<file path="src/rtl/lcd_cmd_engine.sv">
// Hardware-timed HD44780 bus driver: one GO edge in the LCD register launches a full
// setup / enable / hold / execution-wait transfer, with a one-deep request queue.
module lcd_cmd_engine #(
    parameter int T_SETUP     = 2,
    parameter int T_PULSE     = 25,
    parameter int T_HOLD      = 2,
    parameter int T_WAIT      = 2000,
    parameter int T_WAIT_LONG = 82000,
    parameter int CW = $clog2(
        ((T_WAIT_LONG > T_WAIT) ? T_WAIT_LONG : T_WAIT) >
        ((T_PULSE > ((T_SETUP > T_HOLD) ? T_SETUP : T_HOLD)) ? T_PULSE : ((T_SETUP > T_HOLD) ? T_SETUP : T_HOLD))
        ? ((T_WAIT_LONG > T_WAIT) ? T_WAIT_LONG : T_WAIT)
        : ((T_PULSE > ((T_SETUP > T_HOLD) ? T_SETUP : T_HOLD)) ? T_PULSE : ((T_SETUP > T_HOLD) ? T_SETUP : T_HOLD))
    ) + 1
) (
    input  logic        i_clk,
    input  logic        i_rst,
    input  logic [31:0] i_lcd_word,
    output logic        o_lcd_on,
    output logic        o_lcd_en,
    output logic        o_lcd_rs,
    output logic        o_lcd_rw,
    output logic [7:0]  o_lcd_data,
    output logic        o_lcd_busy,
    output logic        o_lcd_ovf
);

    typedef enum logic [2:0] {
        ST_IDLE,
        ST_SETUP,
        ST_PULSE,
        ST_HOLD,
        ST_WAIT
    } state_t;

    localparam logic [CW-1:0] LD_SETUP     = CW'(T_SETUP - 1);
    localparam logic [CW-1:0] LD_PULSE     = CW'(T_PULSE - 1);
    localparam logic [CW-1:0] LD_HOLD      = CW'(T_HOLD - 1);
    localparam logic [CW-1:0] LD_WAIT      = CW'(T_WAIT - 1);
    localparam logic [CW-1:0] LD_WAIT_LONG = CW'(T_WAIT_LONG - 1);

    state_t        state;
    logic [CW-1:0] cnt;
    logic          go_q;
    logic          pend_valid;
    logic          pend_rs;
    logic [7:0]    pend_data;

    logic          on_in;
    logic          go_in;
    logic          rs_in;
    logic [7:0]    data_in;
    logic          req;
    logic          phase_done;
    logic          wait_exit;
    logic          queue_req;
    logic          is_long;
    logic          unused_word_bits;

    assign on_in   = i_lcd_word[31];
    assign go_in   = i_lcd_word[10];
    assign rs_in   = i_lcd_word[9];
    assign data_in = i_lcd_word[7:0];
    assign unused_word_bits = ^{i_lcd_word[30:11], i_lcd_word[8]};

    assign req        = go_in & ~go_q & on_in;
    assign phase_done = (cnt == '0);
    assign wait_exit  = (state == ST_WAIT) & phase_done;
    // Requests on the WAIT exit edge are handled by the exit logic itself, so the
    // slot freed on that edge can take them instead of flagging an overrun.
    assign queue_req  = req & (state != ST_IDLE) & ~wait_exit;

    // Clear and return-home need the long execution wait; judged on the command on the bus.
    assign is_long = ~o_lcd_rs & ((o_lcd_data == 8'h01) | (o_lcd_data == 8'h02) | (o_lcd_data == 8'h03));

    assign o_lcd_rw = 1'b0;

    always_ff @(posedge i_clk or negedge i_rst) begin
        if (!i_rst) begin
            state      <= ST_IDLE;
            cnt        <= '0;
            go_q       <= 1'b0;
            pend_valid <= 1'b0;
            pend_rs    <= 1'b0;
            pend_data  <= 8'h00;
            o_lcd_on   <= 1'b0;
            o_lcd_en   <= 1'b0;
            o_lcd_rs   <= 1'b0;
            o_lcd_data <= 8'h00;
            o_lcd_busy <= 1'b0;
            o_lcd_ovf  <= 1'b0;
        end else begin
            go_q     <= go_in;
            o_lcd_on <= on_in;

            if (!on_in) begin
                // Power-off aborts everything except the bus values and the sticky overrun.
                state      <= ST_IDLE;
                cnt        <= '0;
                o_lcd_en   <= 1'b0;
                pend_valid <= 1'b0;
                o_lcd_busy <= 1'b0;
            end else begin
                if (queue_req) begin
                    if (!pend_valid) begin
                        pend_valid <= 1'b1;
                        pend_rs    <= rs_in;
                        pend_data  <= data_in;
                    end else begin
                        o_lcd_ovf <= 1'b1;
                    end
                end

                case (state)
                    ST_IDLE: begin
                        if (req) begin
                            state      <= ST_SETUP;
                            cnt        <= LD_SETUP;
                            o_lcd_rs   <= rs_in;
                            o_lcd_data <= data_in;
                            o_lcd_busy <= 1'b1;
                        end
                    end
                    ST_SETUP: begin
                        if (phase_done) begin
                            state    <= ST_PULSE;
                            cnt      <= LD_PULSE;
                            o_lcd_en <= 1'b1;
                        end else begin
                            cnt <= cnt - CW'(1);
                        end
                    end
                    ST_PULSE: begin
                        if (phase_done) begin
                            state    <= ST_HOLD;
                            cnt      <= LD_HOLD;
                            o_lcd_en <= 1'b0;
                        end else begin
                            cnt <= cnt - CW'(1);
                        end
                    end
                    ST_HOLD: begin
                        if (phase_done) begin
                            state <= ST_WAIT;
                            cnt   <= is_long ? LD_WAIT_LONG : LD_WAIT;
                        end else begin
                            cnt <= cnt - CW'(1);
                        end
                    end
                    ST_WAIT: begin
                        if (phase_done) begin
                            if (pend_valid) begin
                                // Queued transfer starts immediately; a same-edge request refills the slot.
                                state      <= ST_SETUP;
                                cnt        <= LD_SETUP;
                                o_lcd_rs   <= pend_rs;
                                o_lcd_data <= pend_data;
                                pend_valid <= req;
                                if (req) begin
                                    pend_rs   <= rs_in;
                                    pend_data <= data_in;
                                end
                            end else if (req) begin
                                state      <= ST_SETUP;
                                cnt        <= LD_SETUP;
                                o_lcd_rs   <= rs_in;
                                o_lcd_data <= data_in;
                            end else begin
                                state      <= ST_IDLE;
                                o_lcd_busy <= 1'b0;
                            end
                        end else begin
                            cnt <= cnt - CW'(1);
                        end
                    end
                    default: begin
                        state      <= ST_IDLE;
                        cnt        <= '0;
                        o_lcd_en   <= 1'b0;
                        o_lcd_busy <= 1'b0;
                    end
                endcase
            end
        end
    end

endmodule
</file>
<file path="config.mk">
export PLATFORM = ihp-sg13g2
export DESIGN_NAME = lcd_cmd_engine
export DESIGN_NICKNAME = d
export VERILOG_FILES = /design/src/rtl/lcd_cmd_engine.sv
export SDC_FILE = /design/constraint.sdc
export NUM_CORES = 1
export LEC_CHECK = 0
export ABC_AREA = 0
export BUFFER_PORTS_ARGS = -buffer_cell sg13g2_buf_2
export CORE_MARGIN = 20
export CORE_UTILIZATION = 56
export CTS_CLUSTER_SIZE = 8
export DETAILED_ROUTE_END_ITERATION = 16
export GPL_ROUTABILITY_DRIVEN = 0
export GPL_TIMING_DRIVEN = 0
export PLACE_DENSITY = 0.78
export SYNTH_ARGS = -nofsm -noshare
export SYNTH_HDL_FRONTEND = slang
export SYNTH_SLANG_ARGS = --single-unit
</file>
<file path="constraint.sdc">
create_clock -name i_clk -period 3.2 [get_ports i_clk]
set_input_delay 0.32 -clock i_clk [delete_from_list [all_inputs] [get_ports i_clk]]
set_output_delay 0.32 -clock i_clk [all_outputs]
set_load 0.1 [all_outputs]
</file>
==> results.md, run 1 <==
* Status: complete, no violations
* Crit path time final at ~1.7 ns
* Area grow syn2layout at 11.6%
* Worst r2r src: cnt[0]
* Die Ht at 130 um
* Mapped cell area at 4580 um^2
* Site row count at 23
* Max-Cap Viols at 0
* Pre-antenna DRT Iters at 4
* # resized after CTS at 0
* DR DRC count at 0
* Total track usage at 0.0761
* Register area share after synthesis at 0.481
* Pwr/cell area at between 400 and 500 nW/um^2
* CP required at 3.31 ns
* Via count at 2299
* Root Driver: buf_4
* CTS Hold Bufs at 0
* Fin Setup TNS at 0 ns
* Worst setup startpoint: cnt[0]
* Synth unique cells at 32
* Worst Path Max Fanout at 8
* Hold WS at 0.187 ns
* Xor and xnor area share after synthesis at 0.00634
* Slew HR at 0.831
* Synthesized netlist cell count at 284
* Initial antenna violation count at 0
* Routed WL at 9.24 mm
* CP Capture Type: flop
* Fin. max-slew vios at 0
* Vias per std cell at approximately 6.7
* YS warnings at 1
* Post CTS Setup Buffer Count at 0
* Share of cells above drive strength 1 at 0.137
* Dpl cells at 331
* # fillers at ~400
* Clock latency on the worst-skew pair at 0.24 ns
* Syn_area_per_cell at 16.1 um^2
* Starting DRT DRC Count at ~130
* Die X at 130 um
* Clk slew on worst S/H paths at 0.05 ns
* Hold Fails Final Rpt at 0
* Total die area at 17000 um^2
* CTS tree: done
* Max Clk Rate at about 580 MHz
* Clk buf depth at 2
* Most frequent cells in the layout: 45 x o21ai_1, 45 x dfrbpq_1, 36 x nand2_1
* Mapped Nets at 318
* CP Launch Type: flop
* Peak supply drop at 3.65 mV
* IO Count at 48
* Compound-Gate Fraction of Synth Area at 0.150
* HP Class: input port to flop
* Largest net degree at the start of global routing at 9
* Crit path arrival time at about 1.8 ns
* Fin crit share at 0.537
* Yosys reg bits at 45
* Initial Util at 0.584
* Max-fanout violation count at 0
* Clk sinks at 45
* Pleak at 196 nW
* Final HPWL DP at 7.23 mm
* CTS Buf Count at 9
* RSZ-0062 raised after global routing: no
* Clock Skew at roughly 0.011 ns
* Least-Margin Pin Slew at 0.425 ns
* H-Tree Depth at 3
* Area of the core at 7850 um^2
* Nets at 376
* Simple-gate share of the synthesized area at 0.240
* Vias in the first global route at 2335
* GRT overflow at 0
* First-pass GRT wire length at 14.6 mm
* Layout Cells excl Fill at 343
* Largest family of logic cells by synthesized area: simple AND/OR/NAND/NOR gates
* Min-delay src: i_lcd_word[10]
* Routed wire per std cell at between 20 and 30 um
* ANT cells at 0
* # setup viols final at 0
* Crit path kind: flop to flop
* Port-buffer cells at 25
* Tap Count at 0
* Post-route antenna net violation count at 0
* Mux contribution to synthesized area at 0.0752
[synthesized netlist by cell type]
cell type / count / area share
a22oi_1: 3 / 0.0071
nor3_1: 9 / 0.018
nand2_2: 1 / 0.0024
nand2b_1: 4 / 0.0079
buf_4: 3 / 0.0095
mux2_1: 19 / 0.075
o21ai_1: 45 / 0.089
nor3_2: 3 / 0.011
inv_1: 10 / 0.012
a21oi_1: 17 / 0.034
nor4_2: 1 / 0.0048
and3_1: 3 / 0.0083
a221oi_1: 3 / 0.0095
nand4_1: 6 / 0.014
nor2_2: 1 / 0.0024
nand2_1: 36 / 0.057
buf_8: 1 / 0.0051
dfrbpq_1: 45 / 0.48
buf_2: 3 / 0.0059
nor2b_1: 6 / 0.012
or4_1: 3 / 0.0095
and4_1: 2 / 0.0063
and2_1: 4 / 0.0079
a21o_1: 4 / 0.011
nor2_1: 18 / 0.029
xnor2_1: 2 / 0.0063
tielo: 1 / 0.0016
or3_1: 3 / 0.0083
nor4_1: 6 / 0.014
or2_1: 3 / 0.0059
buf_1: 8 / 0.013
nand3_1: 11 / 0.022
[critical path, cell delays in order (launching register included)]
cell and delay, ns:
dfrbpq_1 0.24, nor3_2 0.20, nand4_1 0.13, buf_4 0.11
buf_1 0.15, o21ai_1 0.16, nand4_1 0.15, buf_4 0.11
buf_1 0.17, mux2_1 0.17
[where the power goes]
part	switching, mW	internal [mW]	total, mW
sequential	0.0963	0.988	1.08
clock	0.127	0.106	0.234
combinational	0.742	0.401	1.14
[kinds of logic (layout without fill, tap and decap cells)]
| logic type | after synthesis | after routing |
|---|---|---|
| simple gates | 120 | 120 |
| compound gates | 72 | 72 |
| flops | 45 | 45 |
| buf+inv | 25 | 84 |
| mux | 19 | 19 |
| xor+xnor | 2 | 2 |
| other cells | 1 | 1 |
[state kept, by name, summed over array words and instances, names as in the netlist]
| register | cells |
|---|---|
| cnt | 18 |
| o_lcd_data | 8 |
| pend_data | 8 |
| state | 3 |
| go_q | 1 |
| o_lcd_busy | 1 |
| o_lcd_en | 1 |
| o_lcd_on | 1 |
| o_lcd_ovf | 1 |
| o_lcd_rs | 1 |
| pend_rs | 1 |
| pend_valid | 1 |
[stage by stage]
stage | util | setup slack [ns] | area (um^2) | total power [mW]
2_1_floorplan | - | 1.94 | 4580 | 1.90
3_3_place_gp | 0.613 | 1.63 | 4810 | 2.13
3_5_place_dp | 0.633 | 1.39 | 4970 | 2.21
4_1_cts | 0.652 | 1.49 | 5110 | 2.44
5_1_grt | 0.652 | 1.34 | 5110 | 2.59
6_report | 0.652 | 1.48 | 5110 | 2.46
[per-layer routing]
layer   wire length (um)  vias to the layer above  GRT usage
Metal4               380                        0          0
Metal5                 0                        -          0
Metal3              4250                       70      0.123
Metal1                 -                     1160          -
Metal2              4610                     1069      0.190
[worst paths after layout]
check                      slack, ns  cells after the start            end
hold / removal                  0.19                      1           go_q
hold reg to reg                 0.29                      2      o_lcd_ovf
setup reg to reg                1.48                      9  o_lcd_data[4]
min in group asynchronous       0.46                      2         cnt[7]
max in group asynchronous       2.02                      5  o_lcd_data[4]
setup / recovery                1.48                      9  o_lcd_data[4]
[cell type report]
cell class / count / area, um^2 / area share
Multi-Input combinational cell: 213 / 2160 / 0.423
Buffer: 15 / 152 / 0.0298
Sequential cell: 45 / 2200 / 0.431
Clock inverter: 3 / 16.3 / 0.00319
Tie cell: 1 / 7.26 / 0.00142
Timing Repair Buffer: 47 / 386 / 0.0756
Clock buffer: 9 / 131 / 0.0255
Inverter: 10 / 54.4 / 0.0106
(Power assumes the default switching activity.)
==> inputs of run 2 (changes only) <==
--- a/config.mk
+++ b/config.mk
@@ -8,12 +8,12 @@
 export ABC_AREA = 0
 export BUFFER_PORTS_ARGS = -buffer_cell sg13g2_buf_2
 export CORE_MARGIN = 20
-export CORE_UTILIZATION = 56
+export CORE_UTILIZATION = 51
 export CTS_CLUSTER_SIZE = 8
 export DETAILED_ROUTE_END_ITERATION = 16
 export GPL_ROUTABILITY_DRIVEN = 0
 export GPL_TIMING_DRIVEN = 0
-export PLACE_DENSITY = 0.78
+export PLACE_DENSITY = 0.75
 export SYNTH_ARGS = -nofsm -noshare
 export SYNTH_HDL_FRONTEND = slang
 export SYNTH_SLANG_ARGS = --single-unit
==> constraint.sdc (replaced) <==
create_clock -name i_clk -period 1.47 [get_ports i_clk]
set_input_delay 0.147 -clock i_clk [delete_from_list [all_inputs] [get_ports i_clk]]
set_output_delay 0.147 -clock i_clk [all_outputs]
set_load 0.1 [all_outputs]
==> results.md, run 2 (synthesized netlist as in run 1, its figures left out) <==
* Buf/Inv on CP at 5
* Clk sinks at 45
* Critical path's slowest cell: dfrbpq_2
* H-Tree Depth at 3
* Root Driver: buf_4
* Max Clk Rate at 692 MHz
* Fin crit share at 0.983
* First-pass GRT wire length at 15.0 mm
* Clk buf depth at 2
* Area grow syn2layout at 18.4%
* Placed instance area at 4960 um^2
* Peak supply drop at ~21 mV
* Regs by FF count: cnt x18, o_lcd_data x8, pend_data x8
* Total track usage at 0.0741
* Levels on crit path at 10
* CTS tree: done
* Final instance area at 5430 um^2
* Die X at approximately 130 um
* CP Launch Type: flop
* Clock Skew at 0.00553 ns
* Final HPWL DP at a little over 7 mm
* Critical path's largest stage delay at 0.20 ns
* Starting DRT DRC Count at 181
* IO Count at 48
* Area of the core at 8580 um^2
* Most common cell after layout, fill and taps aside: buf_1
* Worst setup startpoint: cnt[0]
* Pleak at between 200 and 250 nW
* Crit path kind: flop to flop
* Max-Cap Viols at 0
* Post-route antenna net violation count at 0
* Total die area at 18200 um^2
* DR DRC count at 0
* Worst Path Max Fanout at 8
* Worst path cell trace: nor3_2, buf_1, nand4_1, buf_4, buf_8, o21ai_1, nand4_1, buf_4, buf_16, mux2_1
* Crit path time final at 1.44 ns
* HP Class: input port to flop
* Cell count of the worst reg-to-reg path at 10
* Largest net degree at the start of global routing at 9
* Slew HR at 0.859
* Pre-antenna DRT Iters at 4
* Crit path arrival time at roughly 1.6 ns
* Fin. max-slew vios at 0
* Clk slew on worst S/H paths at 0.04 ns
* # fillers at around 450
* Via count at 2432
* # setup viols final at 0
* Initial antenna violation count at 0
* Dpl cells at 330
* Routed wire per std cell at approximately 26 um
* Initial Util at 0.534
* Clock latency on the worst-skew pair at 0.23 ns
* Hold Fails Final Rpt at 0
* Routed WL at slightly below 10 mm
* WHS Path Cells at 1
* Max-fanout violation count at 0
* Status: complete, no violations
* CP Capture Type: flop
* GRT overflow at 0
* CTS Buf Count at 9
* Worst r2r src: cnt[0]
* Most frequent cells in the layout: 49 x buf_1, 45 x o21ai_1, 41 x dfrbpq_1
* Pwr/cell area at 1060 nW/um^2
* Nets at 404
* Kind of cell adding the most delay to the critical path: buffers and inverters
* CP required at 1.58 ns
* RSZ-0062 raised after global routing: yes
* Share of cells above drive strength 1 at 0.170
* Least-Margin Pin Slew at between 0.3 and 0.4 ns
* Vias in the first global route at 2348
* Top reg by flops: cnt
* Vias per std cell at 6.56
* ANT cells at 0
* Site row count at 24
* Min-delay src: i_lcd_word[31]
* Port-buffer cells at 25
* Die Ht at about 130 um
* Layout Cells excl Fill at 371
* Tap Count at 0
* Number of flip-flops in the largest register at 18
==> run 2: cell types whose count changed in the layout (fill, tap and decap cells not counted), sizes merged <==
cell / delta
dlygate4sd3: +1
buf: +27
==> run 2: worst reg2reg max path: stages (launching register included) <==
cell and delay [ns]:
dfrbpq_2 0.20, nor3_2 0.11, buf_1 0.10, nand4_1 0.12, buf_4 0.12, buf_8 0.08, o21ai_1 0.11, nand4_1 0.16
buf_4 0.13, buf_16 0.08, mux2_1 0.13
==> run 2: layout make-up <==
type / instances / area (um^2) / share of cell area
clock buffer: 9 / 131 / 0.0241
tie: 1 / 7.26 / 0.00134
timing repair buffer: 75 / 670 / 0.123
buffer: 15 / 152 / 0.0281
inverter: 10 / 54.4 / 0.0100
clock inverter: 3 / 16.3 / 0.00301
sequential: 45 / 2210 / 0.408
multi-input combinational: 213 / 2180 / 0.402
==> run 2: worst paths after layout <==
kind                                       to  slack, ns
worst min register to register        cnt[17]       0.28
min in group asynchronous             pend_rs       0.26
worst max register to register  o_lcd_data[7]       0.03
max in group asynchronous             cnt[13]       0.87
worst min-delay path                 o_lcd_on       0.03
worst max-delay path            o_lcd_data[7]       0.03
==> run 2: stage by stage <==
stage | setup WS (ns) | utilization | hold slack (ns) | power [mW] | TNS [ns]
3_3_place_gp | 0.0643 | 0.560 | 0.245 | 4.66 | 0
4_1_cts | -0.0529 | 0.609 | 0.00283 | 5.42 | -0.219
2_1_floorplan | 0.277 | - | 0.179 | 4.13 | 0
6_report | 0.0255 | 0.632 | 0.0317 | 5.77 | 0
5_1_grt | -0.0515 | 0.632 | 0.00902 | 6.07 | -0.451
3_5_place_dp | -0.286 | 0.578 | 0.247 | 4.80 | -4.46
==> run 2: power breakdown <==
group / total [mW] / internal [mW] / switching [mW]
clock network: 0.505 / 0.231 / 0.273
logic: 2.91 / 1.16 / 1.74
registers: 2.36 / 2.16 / 0.200
total: 5.77 / 3.56 / 2.22
==> run 2: timing repair <==
item,4_1_cts,5_1_grt
gates resized for setup,13,8
hold buffers,0,1
setup endpoints to repair,31,37
endpoints found under the hold margin,0,1
setup buffers,9,19
pin swaps,5,10
==> run 2: routing by layer <==
layer   GRT usage  up-vias  routed length [um]
Metal1          -     1216                   -
Metal2      0.193     1128                4940
Metal3      0.113       86                4250
Metal4          0        2                 488
Metal5          0        -                  22
==> inputs of run 3 (changes only) <==
==> constraint.sdc (replaced) <==
create_clock -name i_clk -period 1.3 [get_ports i_clk]
set_input_delay 0.13 -clock i_clk [delete_from_list [all_inputs] [get_ports i_clk]]
set_output_delay 0.13 -clock i_clk [all_outputs]
set_load 0.1 [all_outputs]
==> results.md, run 3 (synthesized netlist as in run 1, its figures left out) <==
* Total track usage at 0.0773
* Final core utilization at 0.671
* Clock latency on the worst-skew pair at 0.23 ns
* H-Tree Depth at 3
* Total power at 7.57 mW
* Total die area at between 15000 and 20000 um^2
* Pleak at around 210 nW
* Port-buffer cells at 25
* Vias in the first global route at 2404
* Crit path time final at approximately 1.4 ns
* Worst r2r src: cnt[6]
* CTS tree: done
* Root Driver: buf_4
* Initial Util at 0.534
* Seq pwr share at 0.353
* Status: complete, but fails checks
* ANT cells at 0
* Min-delay src: i_lcd_word[9]
* Top reg by flops: cnt
* Via count at ~2.6k
* Comb power frac at 0.571
* Area grow syn2layout at 25.6%
* Flop-to-flop setup slack at -0.13 ns
* WHS Path Cells at 2
* Pwr/cell area at around 1300 nW/um^2
* Placed instance area at 4960 um^2
* Final instance area at 5760 um^2
* Worst path cell trace: nor3_2, nand4_1, buf_4, buf_8, o21ai_1, nand4_1, buf_4, buf_16, mux2_1
* Area of the core at 8580 um^2
* Clk slew on worst S/H paths at around 0.05 ns
* Most frequent cells in the layout: 53 x buf_1, 45 x o21ai_1, 37 x buf_2
* Max-Cap Viols at 0
* Largest net degree at the start of global routing at 9
* Critical path's slowest cell: dfrbpq_2
* Hold Fails Final Rpt at 0
* RSZ-0062 raised after global routing: yes
* Clock power share at 0.076
* Share of cells above drive strength 1 at 0.242
* Hold WS at 0.0951 ns
* Post-route antenna net violation count at 0
* Pre-antenna DRT Iters at 4
* Multi-input gate area at approximately 2200 um^2
* Vias per std cell at 6.67
* Cell count of the worst reg-to-reg path at 9
* Worst Path Max Fanout at 8
* # setup viols final at 22
* Final HPWL DP at 7.18 mm
* Fin crit share at 1.10
* Hold Path End: pend_rs
* R2R Path End: o_lcd_data[7]
* CP Launch Type: flop
* Die Ht at 135 um
* Critical path's largest stage delay at 0.20 ns
* Final setup margin at -0.130 ns
* Initial antenna violation count at 0
* First-pass GRT wire length at 15.6 mm
* Crit path arrival time at 1.54 ns
* Die X at 135 um
* Most common cell after layout, fill and taps aside: buf_1
* Clock Skew at 0.00807 ns
* Clk sinks at 45
* HP Class: input port to flop
* Slew HR at 0.899
* Switching share of power at 0.377
* Peak supply drop at 23.3 mV
* Sequential cell area at 2230 um^2
* Regs by FF count: cnt x18, o_lcd_data x8, pend_data x8
* CP Capture Type: flop
* # fillers at 415
* Routed wire per std cell at 27.4 um
* CTS Buf Count at 9
* CP required at 1.41 ns
* Starting DRT DRC Count at 215
* IO Count at 48
* Fin. max-slew vios at 0
* Max-fanout violation count at 0
* Max Clk Rate at 699 MHz
* Switch Pwr at 2.85 mW
* Failing checks: setup timing
* Site row count at 24
* Routed WL at 10.6 mm
* GRT overflow at 0
* Pint at 4.72 mW
* Clk buf depth at 2
* DR DRC count at 0
* Number of flip-flops in the largest register at 18
* Nets at 421
* Pre-CTS setup slack at -0.456 ns
* Crit path kind: flop to flop
* Least-Margin Pin Slew at 0.253 ns
* Tap Count at 0
==> run 3: cell types whose count changed in the layout (fill, tap and decap cells not counted), moves of 3 or more <==
cell / previous run / this run
buf_2: 33 / 37
nor2_1: 18 / 15
buf_1: 49 / 53
nor2_2: 1 / 4
dfrbpq_1: 41 / 33
buf_8: 2 / 8
nor3_2: 4 / 7
dfrbpq_2: 4 / 12
nor3_1: 8 / 5
==> run 3: worst max-delay path: cells and delay by family, from the launching register on <==
kind                   cells  cell delay, ns
AND/OR/NAND/NOR            3            0.47
buffers and inverters      4            0.40
flip-flops                 1            0.20
multiplexers               1            0.13
AO/OA/AOI/OAI              1            0.12
==> run 3: layout make-up <==
type	instances	share of cell area
plain buffers	14	0.0255
clock buffers	9	0.0227
clock inverters	3	0.00284
inverters	10	0.00946
multi-input cells	213	0.390
flip-flops and latches	45	0.387
tie cells	1	0.00126
repair buffers	93	0.161
==> run 3: power groups by stage <==
stage               clock [mW]  sequential [mW]  combinational, mW
CTS                      0.582             2.67               3.28
floorplan                    0             2.86               1.82
detailed placement           0             2.69               2.74
finish                   0.574             2.67               4.32
global placement             0             2.68               2.59
global route             0.638             2.70               4.60
==> run 3: stage by stage <==
stage	std cells	TNS [ns]
after CTS	366	-0.598
after global placement	309	-2.56
final	388	-1.43
after detailed placement	330	-10.46
after global routing	388	-3.13
after floorplan	284	0
==> run 3: how the worst max path moves through the flow <==
stage	start	endpoint	slack, ns
2_1_floorplan	cnt[0]	o_lcd_rs	0.11
3_3_place_gp	state[2]	cnt[15]	-0.11
3_5_place_dp	cnt[0]	o_lcd_data[7]	-0.46
4_1_cts	cnt[2]	o_lcd_data[7]	-0.07
5_1_grt	cnt[8]	o_lcd_rs	-0.21
6_report	cnt[6]	o_lcd_data[7]	-0.13
==> run 3: metal layers <==
| layer | wire length [um] | vias to the layer above | share of wire | GRT usage |
|---|---|---|---|---|
| Metal3 | 4460 | 134 | 0.42 | 0.115 |
| Metal1 | - | 1253 | - | - |
| Metal4 | 679 | 3 | 0.064 | 0 |
| Metal2 | 5500 | 1197 | 0.52 | 0.205 |
| Metal5 | 12 | - | 0.0011 | 0 |
==> run 3: timing repair <==
item	in CTS	in global routing
setup buffers	24	25
endpoints found under the hold margin	1	1
hold buffers	1	1
pin swaps	13	25
setup endpoints to repair	40	40
resized for setup	31	32
